<file path="src/rtl/maxpool_seq_ctrl.sv">
// maxpool_seq_ctrl: walks a conv feature map one 2x2 window at a time.
// For each window it reads four taps from the input RAM and keeps a running
// unsigned maximum. It then writes that maximum to the pooled-output RAM.
// Each window takes 6 cycles: 4 reads, 1 drain cycle for the last read, and 1 write.
module maxpool_seq_ctrl #(
  parameter int IN_W   = 28,
  parameter int IN_H   = 28,
  parameter int DATA_W = 16,
  parameter int IN_AW  = 10,
  parameter int OUT_AW = 8
) (
  input  logic              clk,
  input  logic              rst,
  input  logic              start,
  output logic              busy,
  output logic              done,
  output logic              rd_en,
  output logic [IN_AW-1:0]  rd_addr,
  input  logic [DATA_W-1:0] rd_data,
  output logic              wr_en,
  output logic [OUT_AW-1:0] wr_addr,
  output logic [DATA_W-1:0] wr_data
);

  localparam int OUT_W = IN_W / 2;
  localparam int OUT_H = IN_H / 2;
  localparam int PC_W  = (OUT_W > 1) ? $clog2(OUT_W) : 1;
  localparam int PR_W  = (OUT_H > 1) ? $clog2(OUT_H) : 1;

  typedef enum logic [2:0] {
    S_IDLE,
    S_RD,
    S_DRAIN,
    S_WR,
    S_DONE
  } state_t;

  state_t            state_reg, state_next;
  logic [1:0]        tap_reg;
  logic [PC_W-1:0]   pc_reg;
  logic [PR_W-1:0]   pr_reg;
  logic [DATA_W-1:0] acc_reg, acc_next;
  logic [DATA_W-1:0] wr_data_reg;
  logic              last_pc, last_pr;

  assign last_pc = (pc_reg == PC_W'(OUT_W - 1));
  assign last_pr = (pr_reg == PR_W'(OUT_H - 1));

  // State register; reset aborts any pass in flight
  always_ff @(posedge clk or negedge rst) begin
    if (!rst) state_reg <= S_IDLE;
    else      state_reg <= state_next;
  end

  // Next-state decode; start only matters in IDLE
  always_comb begin
    state_next = state_reg;
    case (state_reg)
      S_IDLE:  if (start) state_next = S_RD;
      S_RD:    if (tap_reg == 2'd3) state_next = S_DRAIN;
      S_DRAIN: state_next = S_WR;
      S_WR:    state_next = (last_pc && last_pr) ? S_DONE : S_RD;
      S_DONE:  state_next = S_IDLE;
      default: state_next = S_IDLE;
    endcase
  end

  // Tap and window counters; window counters wrap to 0 after the last write
  always_ff @(posedge clk or negedge rst) begin
    if (!rst) begin
      tap_reg <= 2'd0;
      pc_reg  <= '0;
      pr_reg  <= '0;
    end else begin
      tap_reg <= (state_reg == S_RD) ? tap_reg + 2'd1 : 2'd0;
      if (state_reg == S_WR) begin
        if (last_pc) begin
          pc_reg <= '0;
          pr_reg <= last_pr ? '0 : pr_reg + PR_W'(1);
        end else begin
          pc_reg <= pc_reg + PC_W'(1);
        end
      end
    end
  end

  // Running max. Data for tap N arrives in the cycle after it is read,
  // so tap 0 data shows up during RD tap 1 and reloads the accumulator.
  // Taps 1..3 arrive during RD taps 2 and 3 and during DRAIN.
  always_comb begin
    acc_next = acc_reg;
    if (state_reg == S_RD && tap_reg == 2'd1)
      acc_next = rd_data;
    else if ((state_reg == S_RD && tap_reg != 2'd0) || state_reg == S_DRAIN)
      acc_next = (rd_data > acc_reg) ? rd_data : acc_reg;
  end

  // Accumulator and write-data registers. wr_data latches the final max on
  // entry to WR and holds it until the next window's write.
  always_ff @(posedge clk or negedge rst) begin
    if (!rst) begin
      acc_reg     <= '0;
      wr_data_reg <= '0;
    end else begin
      acc_reg <= acc_next;
      if (state_reg == S_DRAIN) wr_data_reg <= acc_next;
    end
  end

  // Output decode from registered state only
  always_comb begin
    busy    = (state_reg == S_RD) || (state_reg == S_DRAIN) || (state_reg == S_WR);
    done    = (state_reg == S_DONE);
    rd_en   = (state_reg == S_RD);
    wr_en   = (state_reg == S_WR);
    rd_addr = IN_AW'({pr_reg, tap_reg[1]}) * IN_AW'(IN_W) + IN_AW'({pc_reg, tap_reg[0]});
    wr_addr = OUT_AW'(pr_reg) * OUT_AW'(OUT_W) + OUT_AW'(pc_reg);
    wr_data = wr_data_reg;
  end

endmodule

</file>
<file path="config.mk">
export PLATFORM = asap7
export DESIGN_NAME = maxpool_seq_ctrl
export DESIGN_NICKNAME = d
export VERILOG_FILES = /design/src/rtl/maxpool_seq_ctrl.sv
export SDC_FILE = /design/constraint.sdc
export NUM_CORES = 1
export LEC_CHECK = 0
export ABC_AREA = 1
export ABC_CLOCK_PERIOD_IN_PS = 333
export BUFFER_PORTS_ARGS = -buffer_cell BUFx2_ASAP7_75t_R
export CORE_MARGIN = 2
export CORE_UTILIZATION = 53
export CORNER = BC
export CTS_CLUSTER_DIAMETER = 50
export DETAILED_ROUTE_END_ITERATION = 6
export GPL_ROUTABILITY_DRIVEN = 0
export PLACE_DENSITY = 0.85
export SLEW_MARGIN = 0
export SYNTH_ARGS = -nofsm -noshare
export SYNTH_HDL_FRONTEND = slang
export SYNTH_SLANG_ARGS = --single-unit
</file>
<file path="constraint.sdc">
# times in ps, capacitances in fF
create_clock -name clk -period 333 [get_ports clk]
set_input_delay 49.95 -clock clk [delete_from_list [all_inputs] [get_ports clk]]
set_output_delay 49.95 -clock clk [all_outputs]
set_load 2 [all_outputs]
</file>
==> results.sh <==
export IMPL_reg2reg_to="wr_data[10]"
export IMPL_antenna_cells=0
export IMPL_die_height_um=14.1
export IMPL_design_die_area_sq_um=199
export IMPL_power_per_unit_of_standard_cell_area_nw_per_um2=24200
export IMPL_rsz_0062_raised_after_global_routing="yes"
export IMPL_dominant_combinational_cell_family_by_area_after_synthesis="simple AND/OR/NAND/NOR gates"
export IMPL_hold_ws_ps=25.1
export IMPL_yosysMostFrequentCell="INVx1_ASAP7_75t_R"
export IMPL_clock_fmax_mhz=2770
export IMPL_finalSetupViolations=8
export IMPL_cp_arrival_ps=311
export IMPL_syn_avg_cell_area_sq_um=0.128
export IMPL_layout_drive_gt1_share_pct=34.9
export IMPL_period_share_pct=109
export IMPL_biggest_area_consumer_among_synthesized_cells="DFFASRHQNx1_ASAP7_75t_R"
export IMPL_status="finished, violations left"
export IMPL_mappedNetlistArea_sq_um=54.0
export IMPL_finalHoldViolCount=0
export IMPL_detail_route_vias_per_cell=6.12
export IMPL_globalRoute_totalOverflow=0
export IMPL_timing_clock_skew_ps=4.56
export IMPL_critical_path_n_buffers_inverters=5
export IMPL_critical_path_top_delay_family="adder cells"
export IMPL_highest_net_fanout_along_the_worst_path=3
export IMPL_crit_reg2reg_launch="state_reg[1]"
export IMPL_synth_xor_area_share_pct=9.64
export IMPL_use_m3_pct=13.9
export IMPL_timing_max_slew_rel_slack_pct=52.0
export IMPL_aggregate_routed_wire_length_mm=1.01
export IMPL_cts_hold_buf=0
export IMPL_ys_async_sr_fraction_pct=100
export IMPL_crit_chain="INVx4 -> FAx1 -> INVx1 -> AND2x2 -> OAI21x1 -> OAI21x1 -> INVx2 -> FAx1 -> XNOR2x2 -> AND3x1 -> INVx2 -> XOR2x2 -> BUFx3"
export IMPL_chipWidth_um=14.1
export IMPL_use_m4_pct=1.94
export IMPL_drt_pass1_iter_count=4
export IMPL_maximum_level_of_the_cts_h_tree=2
export IMPL_synth_yosys_seq_area_share_pct=31.6
export IMPL_post_route_min_period_ps=361
export IMPL_m4_length_um=92
export IMPL_worst_pin_slew_ps=153
export IMPL_setup_tns_final_ps=-121
export IMPL_drc_errors=0
export IMPL_nets=558
export IMPL_dp_hpwl_um=821
export IMPL_maxCapViolations=0
export IMPL_synth_top_cell_area_share_pct=31.6
export IMPL_clockBufferDepth=2
export IMPL_grt_pass1_vias=3576
export IMPL_netlist_top_cells_area="DFFASRHQNx1_ASAP7_75t_R (32%), INVx1_ASAP7_75t_R (6.4%), NAND3x1_ASAP7_75t_R (6.2%), OAI21x1_ASAP7_75t_R (6.0%), NOR2x1_ASAP7_75t_R (5.3%)"
export IMPL_yosys_area_share_adder_pct=3.38
export IMPL_final_cell_count_no_fill=605
export IMPL_regToRegSetupSlack_ps=52
export IMPL_cts_made_buffers=5
export IMPL_groute_layer_m2_usage_pct=12.6
export IMPL_syn_instance_count=421
export IMPL_synth_simple_area_share_pct=27.1
export IMPL_finalInstanceArea_sq_um=63.3
export IMPL_cts_tree="built"
export IMPL_worstSkewPairLatency_ps=41
export IMPL_crit_path_end_kind="output port"
export IMPL_drt_antenna_violating_nets=0
export IMPL_synth_cells_most_frequent="INVx1_ASAP7_75t_R (79), DFFASRHQNx1_ASAP7_75t_R (45), NOR2x1_ASAP7_75t_R (33), NAND2x1_ASAP7_75t_R (31), AND2x2_ASAP7_75t_R (29)"
export IMPL_leakage_uw=0.0381
export IMPL_worstRegToRegCells=9
export IMPL_port_buffer_count=56
export IMPL_fin_total_pwr_uw=1530
export IMPL_synth_seq_cells=45
export IMPL_n_fill_cell=486
export IMPL_dp_cells=584
export IMPL_crit_slowest_cell="DFFASRHQNx1_ASAP7_75t_R"
export IMPL_worst_setup_path_type="reg2out"
export IMPL_compound_gate_portion_of_the_synthesized_area_pct=16.6
export IMPL_m3WireLength_um=533
export IMPL_critPathLaunchType="flop"
export IMPL_busiest_layer="M3"
export IMPL_dr_first_iter_drc_count=53
export IMPL_dpl_cell_area_sq_um=61.3
export IMPL_core_area_sq_um=97.1
export IMPL_dominantRegCellSynth="DFFASRHQNx1_ASAP7_75t_R"
export IMPL_vdd_ir_drop_max_mv=6.92
export IMPL_failed_checks="negative setup slack"
export IMPL_area_delta_synth_final_pct=17.2
export IMPL_ys_types=30
export IMPL_slowest_delay_ps=55
export IMPL_detailroute_via_count=3705
export IMPL_maxSlewViolCount=0
export IMPL_grt_first_pass_wirelength_mm=1.66
export IMPL_grt_total_usage_pct=6.26
export IMPL_hold_path_class="in2async"
export IMPL_num_rows=36
export IMPL_cts_root_buffer="BUFx2_ASAP7_75t_R"
export IMPL_initial_utilization_pct=55.6
export IMPL_timing_final_ws_setup_ps=-28.3
export IMPL_cp_required_ps=283
export IMPL_wirelength_m2_um=345
export IMPL_yosys_warnings=1
export IMPL_tritoncts_num_sinks=45
export IMPL_largest_net_degree_at_the_start_of_global_routing=46
export IMPL_cts_clk_slew_worst_paths_ps=31
export IMPL_io_pin_count=57
export IMPL_route_detailed_wl_per_inst_um=1.67
what timing repair did:
item                                   CTS  global route
gates cloned                             0             0
pin swaps                                7             4
resized for setup                        9             0
setup endpoints to repair                6             8
setup buffers                           10             3
endpoints found under the hold margin    0             0
layer usage:
layer  vias to the layer above  share of wire (%)
M1                        1430                  -
M2                        2024                 34
M3                         202                 53
M4                          47                9.1
M5                           2                4.0
M6                           0                  0
M7                           -                  0
report_power, final:
group / leakage [uW] / switching (uW) / total [uW] / internal (uW)
sequential: 0.00542 / 113 / 456 / 342
clock: 0.000484 / 67.1 / 105 / 37.7
combinational: 0.0322 / 553 / 972 / 418
total: 0.0381 / 734 / 1530 / 798
cell usage in the layout (no fill, tap or decap), drive strengths merged, types with 10 or more instances in the layout:
cell        n
INV        96
BUF        86
DFFASRHQN  45
TIEHI      45
NAND2      42
NOR2       34
AND2       29
OAI21      28
AOI21      24
NAND3      21
XOR2       20
AO21       12
XNOR2      12
AND3       10
area by class of cell:
type | instances | area [sq um] | share of cell area, %
Tap cell | 72 | 2.10 | 3.32
Clock buffer | 6 | 0.539 | 0.852
Tie cell | 45 | 1.97 | 3.11
Timing Repair Buffer | 80 | 6.36 | 10.0
Clock inverter | 2 | 0.160 | 0.253
Sequential cell | 45 | 17.1 | 27.0
Multi-Input combinational cell | 261 | 30.7 | 48.4
Inverter | 94 | 4.45 | 7.03
through the flow:
stage                     setup slack [ps]  utilization, %
after detailed placement              2.77            63.1
after global routing                 -39.2            65.2
after global placement                9.18            63.1
after CTS                            -24.9            64.9
final                                -28.3            65.2
after floorplan                      -1.45               -
cells by family (layout without fill, tap and decap cells):
logic type      count (synthesis)  after routing
buf+inv                       114            182
fa+ha+maj                      10             10
xor+xnor                       32             32
compound gates                 79             79
flops                          45             45
simple gates                  140            140
other cells                     1             45
worst max path at each step:
stage               depth (start not counted)  slack, ps       from    endpoint
global placement                           13          9  pr_reg[1]  rd_addr[8]
global route                               13        -39  pr_reg[1]  rd_addr[8]
CTS                                        13        -25  pr_reg[1]  rd_addr[8]
finish                                     13        -28  pr_reg[1]  rd_addr[8]
floorplan                                  12         -1  pr_reg[1]  rd_addr[8]
detailed placement                         13          3  pr_reg[1]  rd_addr[8]
Power figures use the tool's default switching activity.
